## src/rtl/rv_mem_pkg.sv

```systemverilog
// rv_mem_pkg: shared FSM states, wait-counter width and load/store encoding
package rv_mem_pkg;

    typedef enum logic [1:0] {
        IDLE = 2'd0,
        WAIT = 2'd1,
        RESP = 2'd2
    } state_e;

    localparam int WCW = 4;

    localparam logic WE_LOAD  = 1'b0;
    localparam logic WE_STORE = 1'b1;

    function automatic logic is_store(input logic we);
        return we == WE_STORE;
    endfunction

endpackage

```

## src/rtl/rv_dmem_array.sv

```systemverilog
// rv_dmem_array: DEPTH x DW single-port synchronous array with read-before-write
//   clk   - rising-edge clock
//   en_i  - access enable; rdata_o only updates on enabled edges
//   we_i  - write enable (store)
//   addr_i, wdata_i - word index and store data
//   rdata_o - registered read data, value held before the write on the same edge
module rv_dmem_array #(
    parameter int DEPTH = 32,
    parameter int AW    = 5,
    parameter int DW    = 32
) (
    input  logic          clk,
    input  logic          en_i,
    input  logic          we_i,
    input  logic [AW-1:0] addr_i,
    input  logic [DW-1:0] wdata_i,
    output logic [DW-1:0] rdata_o
);

    logic [DW-1:0] mem_q [DEPTH];

    always_ff @(posedge clk) begin
        if (en_i) begin
            if (we_i) mem_q[addr_i] <= wdata_i;
            rdata_o <= mem_q[addr_i];
        end
    end

endmodule

```

## src/rtl/rv_dmem_responder.sv

```systemverilog
// rv_dmem_responder: load/store responder with configurable wait states
//   clk, RN            - clock and asynchronous active-low reset
//   req_valid/ready    - request handshake; req_we/addr/wdata describe the access
//   rsp_valid/ready    - response handshake
//   rsp_rdata          - load data (0 for stores and out-of-range accesses)
//   rsp_err, rsp_we    - out-of-range flag and echo of the request's we bit
module rv_dmem_responder
    import rv_mem_pkg::*;
#(
    parameter int DEPTH    = 32,
    parameter int DW       = 32,
    parameter int WAIT_CYC = 2
) (
    input  logic          clk,
    input  logic          RN,
    input  logic          req_valid,
    output logic          req_ready,
    input  logic          req_we,
    input  logic [31:0]   req_addr,
    input  logic [DW-1:0] req_wdata,
    output logic          rsp_valid,
    input  logic          rsp_ready,
    output logic [DW-1:0] rsp_rdata,
    output logic          rsp_err,
    output logic          rsp_we
);

    localparam int AW = $clog2(DEPTH);

    state_e         state_q, state_d;
    logic [WCW-1:0] cnt_q, cnt_d;
    logic           we_q;
    logic [31:0]    addr_q;
    logic [DW-1:0]  wdata_q;
    logic           err_q, rwe_q, load_q;

    logic           accept, acc_now, in_range;
    logic           a_we;
    logic [31:0]    a_addr;
    logic [DW-1:0]  a_wdata, arr_rdata;

    assign req_ready = RN && state_q == IDLE;
    assign accept    = req_valid && req_ready;

    // With no wait states the access happens on the accept edge itself, so the
    // live request feeds the array; otherwise the captured copy does.
    assign a_we    = state_q == IDLE ? req_we    : we_q;
    assign a_addr  = state_q == IDLE ? req_addr  : addr_q;
    assign a_wdata = state_q == IDLE ? req_wdata : wdata_q;

    assign acc_now  = (state_q == IDLE && accept && WAIT_CYC == 0) ||
                      (state_q == WAIT && cnt_q == WCW'(1));
    // Full 32-bit compare before truncation so aliases of valid words are rejected.
    assign in_range = a_addr < 32'(DEPTH);

    rv_dmem_array #(
        .DEPTH (DEPTH),
        .AW    (AW),
        .DW    (DW)
    ) u_array (
        .clk     (clk),
        .en_i    (acc_now && in_range),
        .we_i    (is_store(a_we)),
        .addr_i  (a_addr[AW-1:0]),
        .wdata_i (a_wdata),
        .rdata_o (arr_rdata)
    );

    assign rsp_valid = state_q == RESP;
    // The array output only moves on access edges, so gating it keeps rdata stable in RESP.
    assign rsp_rdata = load_q ? arr_rdata : '0;
    assign rsp_err   = err_q;
    assign rsp_we    = rwe_q;

    always_comb begin
        state_d = state_q;
        cnt_d   = cnt_q;
        unique case (state_q)
            IDLE: begin
                if (accept) begin
                    state_d = WAIT_CYC == 0 ? RESP : WAIT;
                    cnt_d   = WCW'(WAIT_CYC);
                end
            end
            WAIT: begin
                cnt_d   = cnt_q - WCW'(1);
                state_d = cnt_q == WCW'(1) ? RESP : WAIT;
            end
            RESP: begin
                state_d = rsp_ready ? IDLE : RESP;
            end
            default: begin
                state_d = IDLE;
                cnt_d   = '0;
            end
        endcase
    end

    always_ff @(posedge clk or negedge RN) begin
        if (!RN) begin
            state_q <= IDLE;
            cnt_q   <= '0;
            we_q    <= 1'b0;
            addr_q  <= '0;
            wdata_q <= '0;
            err_q   <= 1'b0;
            rwe_q   <= 1'b0;
            load_q  <= 1'b0;
        end else begin
            state_q <= state_d;
            cnt_q   <= cnt_d;
            if (accept) begin
                we_q    <= req_we;
                addr_q  <= req_addr;
                wdata_q <= req_wdata;
            end
            if (acc_now) begin
                err_q  <= !in_range;
                rwe_q  <= a_we;
                load_q <= in_range && !is_store(a_we);
            end
        end
    end

endmodule
```

## config.mk

```make
export PLATFORM = ihp-sg13g2
export DESIGN_NAME = rv_dmem_responder
export DESIGN_NICKNAME = d
export VERILOG_FILES = /design/src/rtl/rv_mem_pkg.sv /design/src/rtl/rv_dmem_array.sv /design/src/rtl/rv_dmem_responder.sv
export SDC_FILE = /design/constraint.sdc
export NUM_CORES = 1
export LEC_CHECK = 0
export BUFFER_PORTS_ARGS = -buffer_cell sg13g2_buf_2
export CAP_MARGIN = 25
export CORE_MARGIN = 35
export CORE_UTILIZATION = 45
export DETAILED_ROUTE_END_ITERATION = 10
export GPL_TIMING_DRIVEN = 0
export PLACE_DENSITY_LB_ADDON = 0.05
export SETUP_SLACK_MARGIN = 0.4
export SLEW_MARGIN = 0
export SYNTH_ARGS = -nofsm -noshare
export SYNTH_HDL_FRONTEND = slang
export SYNTH_HIERARCHICAL = 1
export SYNTH_SLANG_ARGS = --single-unit
export TNS_END_PERCENT = 20
```

## constraint.sdc

```tcl
create_clock -name clk -period 1.7 [get_ports clk]
set_clock_uncertainty 0.05 [all_clocks]
set_input_delay 0.085 -clock clk [delete_from_list [all_inputs] [get_ports clk]]
set_output_delay 0.085 -clock clk [all_outputs]
set_load 0.02 [all_outputs]
```

Word level (Yosys, flattened, before mapping). Memories as Yosys holds them, arrays and structs flattened. A register that Yosys moved wholly into a read port is not among the register bits. Cells that the tools add are included.

Bits in registers: 74. Bits in writable memories: 1024. Bits of input ports: 69. Output and inout bits: 36. Word-level logic and storage cells: 38. Memories: 1.

Memory list: u_array.mem_q (words 32, width 32, rd ports 1, clocked after Yosys merged registers in 1, wr ports 1, line rv_dmem_array.sv:20) `logic [DW-1:0] mem_q [DEPTH];`.

$add $sub $neg: 1. Magnitude comparators: 1. Equal/unequal tests: 4. Muxes and demuxes: 13. Bitwise logic cells: 1. Reduce and logical (&&, ||, !) cells: 9.

Operators by type and width (count): 2-to-1 mux 32 bit (3); < comparator 32 x 6 -> 1 bit, second input constant (1); case mux 4 bit (3 select lines) (1); 2-to-1 mux 2 bit (3); case mux 2 bit (3 select lines) (1); logical AND 1 bit (5); equality test 4 x 1 -> 1 bit, second input constant (1); 2-to-1 mux 1 bit (4); 2-to-1 mux 4 bit (1); subtractor 4 x 1 -> 4 bit, second input constant (1); equality test 2 x 1 -> 1 bit, second input constant (1); equality test 2 bit, second input constant (1); zero test 1 bit (2); zero test 2 bit (1); inequality test 2 bit, second input constant (1); AND reduction 2 bit (1); NOT 1 bit (1).

Longest topological paths before layout. Gate-level depths: netlist of run 1.

Word-level depth: 6. Depth in mapped cells: 15. Mapped depth without buffers: 9.

By module. The synthesis of run 1 kept the hierarchy.

Modules (own cells, without submodules): rv_dmem_array (times used 1, cells each 3388, area an instance 93185.5 sq um); rv_dmem_responder (times used 1, cells each 283, area an instance 6876.5 sq um).

Worst setup path before layout of run 1. Ideal clock, no wire load.

Kind: flip-flop to flip-flop. Start point: register state_q[0]. End point: register u_array.rdata_o[1] (read register of u_array.mem_q). Library setup time: 0.131 ns. Arrival time: 1.610 ns. Required time: 1.519 ns. Slack: -0.090 ns. Stages on the path, launching flop included: 13. Buffers on the path: 6. Period minus slack after synthesis: 1.790 ns. Cells stage by stage: dfrbpq_1 -> buf_16 -> or2_2 -> buf_4 -> buf_8 -> mux2_1 -> buf_16 -> buf_16 -> buf_8 -> mux4_1 -> a221oi_1 -> and4_1 -> a22oi_1.

Cells in the longest elaborated chain, start to end: 4. Elaborated cells on any way between the ends: 6. Classes of those cells: order compare: 1; eq/ne: 1; mux: 1; reduce/logical: 3.

RTL lines: from (decl) (line rv_dmem_responder.sv:30) `state_e state_q, state_d;`; from (signal assigned) (line rv_dmem_responder.sv:110) `state_q <= state_d;`; zero test 2 bit * (line rv_dmem_responder.sv:48) `assign a_addr = state_q == IDLE ? req_addr : addr_q;`; 2-to-1 mux 32 bit * (line rv_dmem_responder.sv:48); named net a_addr[1] (line rv_dmem_responder.sv:39) `logic [31:0] a_addr;`; < comparator 32 x 6 -> 1 bit (line rv_dmem_responder.sv:54) `assign in_range = a_addr < 32'(DEPTH);`; logical AND 1 bit (line rv_dmem_responder.sv:62) `.en_i (acc_now && in_range),`; to (decl) (line rv_dmem_array.sv:17) `output logic [DW-1:0] rdata_o`.

The timed path passes the listed nets; every way through them passes the cells marked *. A chain may end at the register's enable or synchronous reset.

Worst setup path in the final report of run 1.
Start point: register state_q[0]. End point: register u_array.rdata_o[6] (read register of u_array.mem_q).

The elaborated chain is that of the path after synthesis.

==> results of run 1 <==
-- worst register-to-register path: stages (launching register included) --
cell and delay, ns:
sg13g2_dfrbpq_2 0.19, sg13g2_buf_16 0.08, sg13g2_buf_16 0.07, sg13g2_or2_2 0.13, sg13g2_buf_8 0.09, sg13g2_buf_16 0.07, sg13g2_buf_16 0.07, sg13g2_mux2_1 0.14
sg13g2_buf_8 0.10, sg13g2_buf_8 0.08, sg13g2_buf_16 0.07, sg13g2_buf_16 0.07, sg13g2_and4_1 0.11, sg13g2_buf_8 0.10, sg13g2_buf_2 0.18, sg13g2_nand2_1 0.10
sg13g2_nand4_1 0.24, sg13g2_nor4_2 0.46, sg13g2_a22oi_1 0.13
-- power by group --
part | total (mW) | internal [mW] | switching (mW)
Clock | 26.5 | 17.6 | 8.87
Sequential | 37.4 | 37.1 | 0.293
Combinational | 38.4 | 19.0 | 19.4
-- worst max-delay path by stage --
stage	slack (ns)	startpoint	end
finish	-0.96	state_q[0]	u_array/rdata_o[6]
global placement	-1.24	state_q[1]	u_array/rdata_o[25]
CTS	-0.91	state_q[0]	u_array/rdata_o[25]
floorplan	-0.03	state_q[0]	u_array/mem_q[16][10]
detailed placement	-3.20	state_q[0]	u_array/rdata_o[23]
global route	-1.01	state_q[0]	u_array/rdata_o[6]
-- sequential cells by signal (all words and copies together) (netlist names) --
| signal | count |
|---|---|
| we_q | 1 |
| cnt_q | 4 |
| rsp_we | 1 |
| u_array/mem_q | 1024 |
| u_array/rdata_o | 32 |
| wdata_q | 32 |
| addr_q | 32 |
| state_q | 2 |
| load_q | 1 |
| rsp_err | 1 |
-- kinds of logic (layout without fill, tap and decap cells) --
kind of cell	after synthesis	count (layout)
and+or+nand+nor	424	424
xor gates and xnor gates	2	2
other	1	1057
muxes	1511	1511
buffers and inverters	459	1458
AOI/OAI and AO/OA	144	144
DFF	1130	1130
-- stage by stage --
stage	setup slack (ns)	std cells	hold WS (ns)	power (mW)	TNS, ns
after detailed placement	-3.201	5170	0.2295	66.54	-1616.33
after global placement	-1.238	4830	0.2281	62.50	-344.40
final	-0.9563	5726	0.1615	102.3	-583.46
after global routing	-1.009	5725	0.03462	104.2	-732.09
after CTS	-0.9078	5653	0.03337	100.6	-611.93
after floorplan	-0.02764	4726	0.1320	52.77	-4.144
-- cell usage after synthesis, drive strengths merged (5+ instances only) --
| library cell | count | area share [%] |
|---|---|---|
| nor4 | 20 | 0.28 |
| nand2b | 15 | 0.16 |
| and2 | 73 | 0.66 |
| buf | 424 | 8.5 |
| dfrbpq | 1130 | 55 |
| a221oi | 23 | 0.33 |
| inv | 35 | 0.19 |
| nand3 | 122 | 1.1 |
| mux4 | 132 | 5.0 |
| a22oi | 104 | 1.1 |
| nand4 | 34 | 0.37 |
| nand3b | 5 | 0.063 |
| nor2 | 43 | 0.44 |
| a21oi | 10 | 0.096 |
| and4 | 33 | 0.48 |
| o21ai | 5 | 0.045 |
| nand2 | 51 | 0.39 |
| nor3 | 6 | 0.062 |
| nor2b | 16 | 0.16 |
| mux2 | 1379 | 25 |
-- per-layer routing --
metal	wire length (µm)	GRT usage, %	up-vias
Metal5	3232	0.3775	-
Metal4	15520	0.9441	107
Metal3	161000	25.25	1294
Metal2	145500	29.25	17990
Metal1	-	-	17490
-- final cells by class --
type	count	area (µm²)
fillers	10250	87880
tie cells	1056	7664
repair buffers	793	14310
diodes	1	5.443
plain buffers	424	10090
inverters	35	194.1
clock buffers	206	9344
multi-input cells	2081	36100
flip-flops and latches	1130	55360
-- cell usage in the layout, fill, tap and decap left out, types with 68 or more instances in the layout --
cell type        count
sg13g2_mux2_1     1374
sg13g2_tiehi      1056
sg13g2_a22oi_1     104
sg13g2_buf_8       254
sg13g2_dfrbpq_1   1129
sg13g2_mux4_1      132
sg13g2_buf_16      470
sg13g2_buf_1       361
sg13g2_and2_1       68
sg13g2_buf_2       224
sg13g2_nand3_1     122
-- what timing repair did --
item,in CTS,in global routing
hold buffers,67,0
endpoints found under the hold margin,108,0
pin swaps,118,55
setup buffers,210,72
cloned,0,0
resized for setup,773,204
endpoints found under the setup margin,1160,1162
==> impl_metrics.prom, run 1 <==
# TYPE chip_impl_metric gauge
chip_impl_metric{name="syn2layout_area_growth",unit="%"} 32.97
chip_impl_metric{name="drv_fanout",unit=""} 2
chip_impl_metric{name="relSlewSlack",unit="%"} 74.15
chip_impl_info{name="crit_path_end_kind",value="flip-flop"} 1
chip_impl_metric{name="drc_errors",unit=""} 0
chip_impl_info{name="crit-reg2reg-capture",value="u_array/rdata_o[6]"} 1
chip_impl_metric{name="number_of_buffers_and_inverters_on_the_critical_path",unit=""} 11
chip_impl_metric{name="final_nets",unit=""} 5781
chip_impl_metric{name="worst_slack",unit="ns"} -0.9563
chip_impl_metric{name="start_util",unit="%"} 45.29
chip_impl_metric{name="maxCapViolations",unit=""} 0
chip_impl_metric{name="antenna_violating_nets_post_route",unit=""} 0
chip_impl_metric{name="boundaryPins",unit=""} 105
chip_impl_metric{name="reg2regPathDepth",unit=""} 18
chip_impl_metric{name="tapCellCount",unit=""} 0
chip_impl_info{name="yosys_most_used_dff",value="sg13g2_dfrbpq_1"} 1
chip_impl_metric{name="synth_cells",unit=""} 3671
chip_impl_metric{name="ys_ff_latch",unit=""} 1130
chip_impl_info{name="min_delay_worst_endpoint",value="addr_q[24]"} 1
chip_impl_info{name="run_status",value="finished, violations left"} 1
chip_impl_metric{name="cts_buffers",unit=""} 191
chip_impl_metric{name="critical_path.max_stage_delay",unit="ns"} 0.46
chip_impl_metric{name="wire_per_inst",unit="µm"} 56.81
chip_impl_metric{name="final.min_clock_period",unit="ns"} 2.656
chip_impl_metric{name="r2r_slack",unit="ns"} -0.96
chip_impl_metric{name="clk_transition_reported_paths",unit="ns"} 0.02
chip_impl_metric{name="floorplan.die_area",unit="µm²"} 293300
chip_impl_metric{name="place.gp.congestion",unit=""} 0.5052
chip_impl_metric{name="synth_compound_area_share",unit="%"} 1.628
chip_impl_info{name="crit_slowest_cell",value="sg13g2_nor4_2"} 1
chip_impl_metric{name="post_drt_via_cell_ratio",unit=""} 6.441
chip_impl_info{name="critPathMostFrequentCell",value="sg13g2_buf_16"} 1
chip_impl_metric{name="cts_h_tree_depth",unit=""} 5
chip_impl_info{name="timing.rr.start",value="state_q[0]"} 1
chip_impl_info{name="rsz_0062_raised_after_global_routing",value="true"} 1
chip_impl_metric{name="grt_remaining_overflow",unit=""} 0
chip_impl_metric{name="post-route-period-util",unit="%"} 156.3
chip_impl_metric{name="core_region_area",unit="µm²"} 220900
chip_impl_metric{name="placement_rows",unit=""} 124
chip_impl_metric{name="chipWidth",unit="µm"} 541.6
chip_impl_info{name="cts-root-buf",value="sg13g2_buf_16"} 1
chip_impl_info{name="timing.critical_path.from_type",value="flip-flop"} 1
chip_impl_metric{name="mappedNetlistArea",unit="µm²"} 100100
chip_impl_metric{name="utilization",unit="%"} 60.22
chip_impl_metric{name="cellLeakagePower",unit="nW"} 6824
chip_impl_info{name="timing.setup.critical_path_class",value="reg2reg"} 1
chip_impl_metric{name="cts_buffer_depth",unit=""} 4
chip_impl_metric{name="globalRouteTotalUtil",unit="%"} 13.89
chip_impl_metric{name="io_buffer_count",unit=""} 104
chip_impl_metric{name="power.density_cell_area",unit="nW/µm²"} 768.6
chip_impl_metric{name="ys_types",unit=""} 40
chip_impl_metric{name="cp_data_arrival_time",unit="ns"} 2.89
chip_impl_info{name="timing.hold.worst.start",value="req_addr[24]"} 1
chip_impl_metric{name="drtPass1Iterations",unit=""} 5
chip_impl_info{name="tritoncts",value="done"} 1
chip_impl_metric{name="synth_area_per_cell",unit="µm²"} 27.26
chip_impl_metric{name="worst-path-stages",unit=""} 18
chip_impl_metric{name="worst_slew_pin_tran",unit="ns"} 0.6482
chip_impl_metric{name="max_slew_violations",unit=""} 0
chip_impl_metric{name="clock-sinks",unit=""} 1130
chip_impl_metric{name="maxClockFrequency",unit="MHz"} 376.5
chip_impl_metric{name="number_of_antenna_violations_at_the_first_check_in_global_routing",unit=""} 7
chip_impl_metric{name="grt_pass1_vias",unit=""} 37950
chip_impl_metric{name="yosys_warnings",unit=""} 4
chip_impl_info{name="combinational_family_with_the_most_area_after_synthesis",value="multiplexers"} 1
chip_impl_metric{name="dr.first_iter.drc_count",unit=""} 2535
chip_impl_info{name="hold_class",value="in2reg"} 1
chip_impl_info{name="cp_top_family",value="simple AND/OR/NAND/NOR gates"} 1
chip_impl_metric{name="finalSetupViolations",unit=""} 1105
chip_impl_metric{name="post-dp-hpwl",unit="µm"} 247100
chip_impl_metric{name="yosysSeqAreaShare",unit="%"} 55.32
chip_impl_metric{name="synth-simple-area-share",unit="%"} 4.245
chip_impl_metric{name="synth_xor_xnor_area_share",unit="%"} 0.02901
chip_impl_metric{name="final_hold_viol_count",unit=""} 0
chip_impl_metric{name="min_delay_path_depth",unit=""} 3
chip_impl_metric{name="ir_worst_vdd",unit="mV"} 10.61
chip_impl_metric{name="die-height",unit="µm"} 541.6
chip_impl_metric{name="totalWireLength",unit="µm"} 325300
chip_impl_metric{name="vias",unit=""} 36880
chip_impl_metric{name="insertion_delay",unit="ns"} 0.43
chip_impl_info{name="cells_along_the_critical_path",value="buf_16 -> buf_16 -> or2_2 -> buf_8 -> buf_16 -> buf_16 -> mux2_1 -> buf_8 -> buf_8 -> buf_16 -> buf_16 -> and4_1 -> buf_8 -> buf_2 -> nand2_1 -> nand4_1 -> nor4_2 -> a22oi_1"} 1
chip_impl_metric{name="grt_pass1_wl",unit="µm"} 418700
chip_impl_info{name="failing_checks",value="max-fanout violations, negative setup slack"} 1
chip_impl_metric{name="layout-drive-gt1-share",unit="%"} 19.06
chip_impl_metric{name="placed_cell_area",unit="µm²"} 111500
chip_impl_metric{name="multiplexer_share_of_the_synthesized_area",unit="%"} 30.03
chip_impl_metric{name="crit_required",unit="ns"} 1.94
chip_impl_metric{name="worstPathMaxFanout",unit=""} 7
chip_impl_metric{name="postLayoutCellArea",unit="µm²"} 133100
chip_impl_metric{name="maximum_number_of_pins_on_one_net_before_global_route_repair",unit=""} 17
No activity file was read; power rests on OpenSTA's default activity.
==> inputs of run 2 (changes only) <==
--- a/config.mk
+++ b/config.mk
@@ -12,7 +12,6 @@
 export DETAILED_ROUTE_END_ITERATION = 10
 export GPL_TIMING_DRIVEN = 0
 export PLACE_DENSITY_LB_ADDON = 0.05
-export SETUP_SLACK_MARGIN = 0.4
 export SLEW_MARGIN = 0
 export SYNTH_ARGS = -nofsm -noshare
 export SYNTH_HDL_FRONTEND = slang
==> impl_metrics.prom, run 2 (synthesized netlist as in run 1, its figures left out) <==
# TYPE chip_impl_metric gauge
chip_impl_metric{name="grt_remaining_overflow",unit=""} 0
chip_impl_metric{name="post-route-period-util",unit="%"} 149.6
chip_impl_metric{name="dr.first_iter.drc_count",unit=""} 2646
chip_impl_metric{name="cp_data_arrival_time",unit="ns"} 2.77
chip_impl_metric{name="cellLeakagePower",unit="nW"} 6915
chip_impl_metric{name="syn2layout_area_growth",unit="%"} 30.24
chip_impl_metric{name="worst_slew_pin_tran",unit="ns"} 0.7154
chip_impl_info{name="timing.critical_path.from_type",value="flip-flop"} 1
chip_impl_metric{name="grt_pass1_vias",unit=""} 37780
chip_impl_metric{name="critical_path.max_stage_delay",unit="ns"} 0.49
chip_impl_info{name="cells_along_the_critical_path",value="or2_2 -> buf_16 -> buf_16 -> mux2_2 -> buf_16 -> buf_8 -> buf_16 -> buf_16 -> buf_8 -> buf_16 -> buf_16 -> buf_16 -> buf_16 -> mux4_1 -> a221oi_1 -> a22oi_1"} 1
chip_impl_info{name="critPathMostFrequentCell",value="sg13g2_buf_16"} 1
chip_impl_metric{name="antenna_violating_nets_post_route",unit=""} 0
chip_impl_metric{name="postLayoutCellArea",unit="µm²"} 130300
chip_impl_metric{name="relSlewSlack",unit="%"} 71.47
chip_impl_metric{name="max_slew_violations",unit=""} 0
chip_impl_metric{name="crit_required",unit="ns"} 1.92
chip_impl_metric{name="core_region_area",unit="µm²"} 220900
chip_impl_info{name="crit_slowest_cell",value="sg13g2_a221oi_1"} 1
chip_impl_metric{name="worstPathMaxFanout",unit=""} 8
chip_impl_metric{name="ir_worst_vdd",unit="mV"} 18.09
chip_impl_metric{name="finalSetupViolations",unit=""} 1140
chip_impl_metric{name="post_drt_via_cell_ratio",unit=""} 6.491
chip_impl_metric{name="place_inst",unit=""} 5170
chip_impl_metric{name="drtPass1Iterations",unit=""} 5
chip_impl_metric{name="die-height",unit="µm"} 541.6
chip_impl_metric{name="final_nets",unit=""} 5725
chip_impl_metric{name="final.min_clock_period",unit="ns"} 2.544
chip_impl_metric{name="fill_cell_total_of_the_finished_layout",unit=""} 10450
chip_impl_metric{name="cts_buffer_depth",unit=""} 4
chip_impl_metric{name="maxClockFrequency",unit="MHz"} 393.1
chip_impl_info{name="largest_register",value="u_array/mem_q"} 1
chip_impl_info{name="failing_checks",value="max-fanout violations, negative setup slack"} 1
chip_impl_metric{name="boundaryPins",unit=""} 105
chip_impl_metric{name="chipWidth",unit="µm"} 541.6
chip_impl_info{name="timing.setup.critical_path_class",value="reg2reg"} 1
chip_impl_metric{name="largest_reg_flops",unit=""} 1024
chip_impl_metric{name="number_of_buffers_and_inverters_on_the_critical_path",unit=""} 11
chip_impl_metric{name="placed_cell_area",unit="µm²"} 111500
chip_impl_metric{name="post-dp-hpwl",unit="µm"} 247600
chip_impl_metric{name="place.gp.congestion",unit=""} 0.4982
chip_impl_metric{name="tapCellCount",unit=""} 0
chip_impl_metric{name="post_layout_nonfiller_instances",unit=""} 5671
chip_impl_metric{name="drv_fanout",unit=""} 2
chip_impl_info{name="run_status",value="finished, violations left"} 1
chip_impl_info{name="most-common-layout-cells",value="sg13g2_mux2_1, sg13g2_dfrbpq_1, sg13g2_tiehi"} 1
chip_impl_info{name="hold_class",value="in2reg"} 1
chip_impl_info{name="rsz_0062_raised_after_global_routing",value="true"} 1
chip_impl_metric{name="wire_per_inst",unit="µm"} 56.99
chip_impl_metric{name="globalRouteTotalUtil",unit="%"} 13.78
chip_impl_metric{name="clk_transition_reported_paths",unit="ns"} 0.02
chip_impl_metric{name="grt_pass1_wl",unit="µm"} 415300
chip_impl_metric{name="maximum_number_of_pins_on_one_net_before_global_route_repair",unit=""} 17
chip_impl_info{name="crit_path_end_kind",value="flip-flop"} 1
chip_impl_metric{name="vias",unit=""} 36810
chip_impl_metric{name="r2r_slack",unit="ns"} -0.84
chip_impl_metric{name="final_hold_viol_count",unit=""} 0
chip_impl_metric{name="insertion_delay",unit="ns"} 0.43
chip_impl_metric{name="totalWireLength",unit="µm"} 323200
chip_impl_info{name="tritoncts",value="done"} 1
chip_impl_metric{name="placement_rows",unit=""} 124
chip_impl_metric{name="cts_buffers",unit=""} 191
chip_impl_info{name="cp_top_family",value="buffers and inverters"} 1
chip_impl_metric{name="io_buffer_count",unit=""} 104
chip_impl_metric{name="start_util",unit="%"} 45.29
chip_impl_metric{name="clock-sinks",unit=""} 1130
chip_impl_info{name="cts-root-buf",value="sg13g2_buf_16"} 1
chip_impl_metric{name="layout-drive-gt1-share",unit="%"} 17.85
chip_impl_metric{name="drc_errors",unit=""} 0
chip_impl_info{name="final_common_cell",value="sg13g2_mux2_1"} 1
chip_impl_metric{name="number_of_antenna_violations_at_the_first_check_in_global_routing",unit=""} 9
chip_impl_metric{name="power.density_cell_area",unit="nW/µm²"} 774.9
chip_impl_metric{name="floorplan.die_area",unit="µm²"} 293300
chip_impl_metric{name="cts_h_tree_depth",unit=""} 5
chip_impl_metric{name="maxCapViolations",unit=""} 0
chip_impl_metric{name="utilization",unit="%"} 58.99
chip_impl_metric{name="worst_slack",unit="ns"} -0.8439
-- run 2: cell types whose count changed in the layout (fill, tap and decap cells not counted), moves of 2 or more --
cell             previous run  this run
sg13g2_buf_1              361       387
sg13g2_nand2b_1            11         9
sg13g2_nand2b_2             4         6
sg13g2_buf_8              254       237
sg13g2_and4_2               3         1
sg13g2_buf_16             470       416
sg13g2_and2_1              68        64
sg13g2_and2_2               5         9
sg13g2_buf_4               47        49
sg13g2_and4_1              30        32
sg13g2_buf_2              224       211
-- run 2: layer usage --
metal | vias to the layer above | global-route usage [%] | wire length, µm
Metal1 | 17360 | - | -
Metal2 | 18220 | 28.88 | 144600
Metal3 | 1167 | 25.52 | 163100
Metal4 | 57 | 0.7077 | 13710
Metal5 | - | 0.2185 | 1847
-- run 2: final cells by class --
cell class,instances,area (µm²),share of cell area (%)
flip-flops and latches,1130,55360,42.48
multi-input cells,2081,36110,27.71
repair buffers,748,12040,9.240
plain buffers,413,9602,7.367
clock buffers,206,9344,7.170
tie cells,1056,7664,5.881
inverters,35,194.1,0.1490
diodes,2,10.89,0.008353
-- run 2: final timing paths --
kind	end	cells past startpoint	startpoint
min reg2reg	state_q[0]	1	state_q[1]
min	rsp_we	3	req_we
max in group asynchronous	addr_q[31]	6	RN
min in group asynchronous	wdata_q[17]	2	RN
max reg2reg	u_array/rdata_o[23]	16	state_q[1]
max	u_array/rdata_o[23]	16	state_q[1]
-- run 2: power by group --
| group | switching (mW) | internal, mW | total [mW] |
|---|---|---|---|
| clock | 8.90 | 17.6 | 26.5 |
| sequential | 0.287 | 37.1 | 37.4 |
| combinational | 19.2 | 17.9 | 37.1 |
-- run 2: repair_timing --
| item | 4_1_cts | 5_1_grt |
|---|---|---|
| endpoints found under the hold margin | 95 | 0 |
| pin swaps | 81 | 47 |
| resized for setup | 610 | 192 |
| hold buffers | 67 | 0 |
| setup buffers | 149 | 90 |
| setup endpoints to repair | 1147 | 1159 |
-- run 2: metrics by stage --
step,total power [mW],setup WS [ns],hold WS (ns),TNS (ns)
2_1_floorplan,52.77,-0.02764,0.1320,-4.124
3_3_place_gp,62.56,-1.300,0.2275,-354.93
3_5_place_dp,66.50,-3.551,0.2281,-1605.04
4_1_cts,98.97,-0.8881,0.01257,-642.27
5_1_grt,102.9,-0.9784,0.02504,-620.14
6_report,101.0,-0.8439,0.1196,-456.92
-- run 2: tightest hold or removal path: stages --
cell and delay [ns]:
sg13g2_buf_2 0.06, sg13g2_mux2_1 0.25, sg13g2_mux2_1 0.16
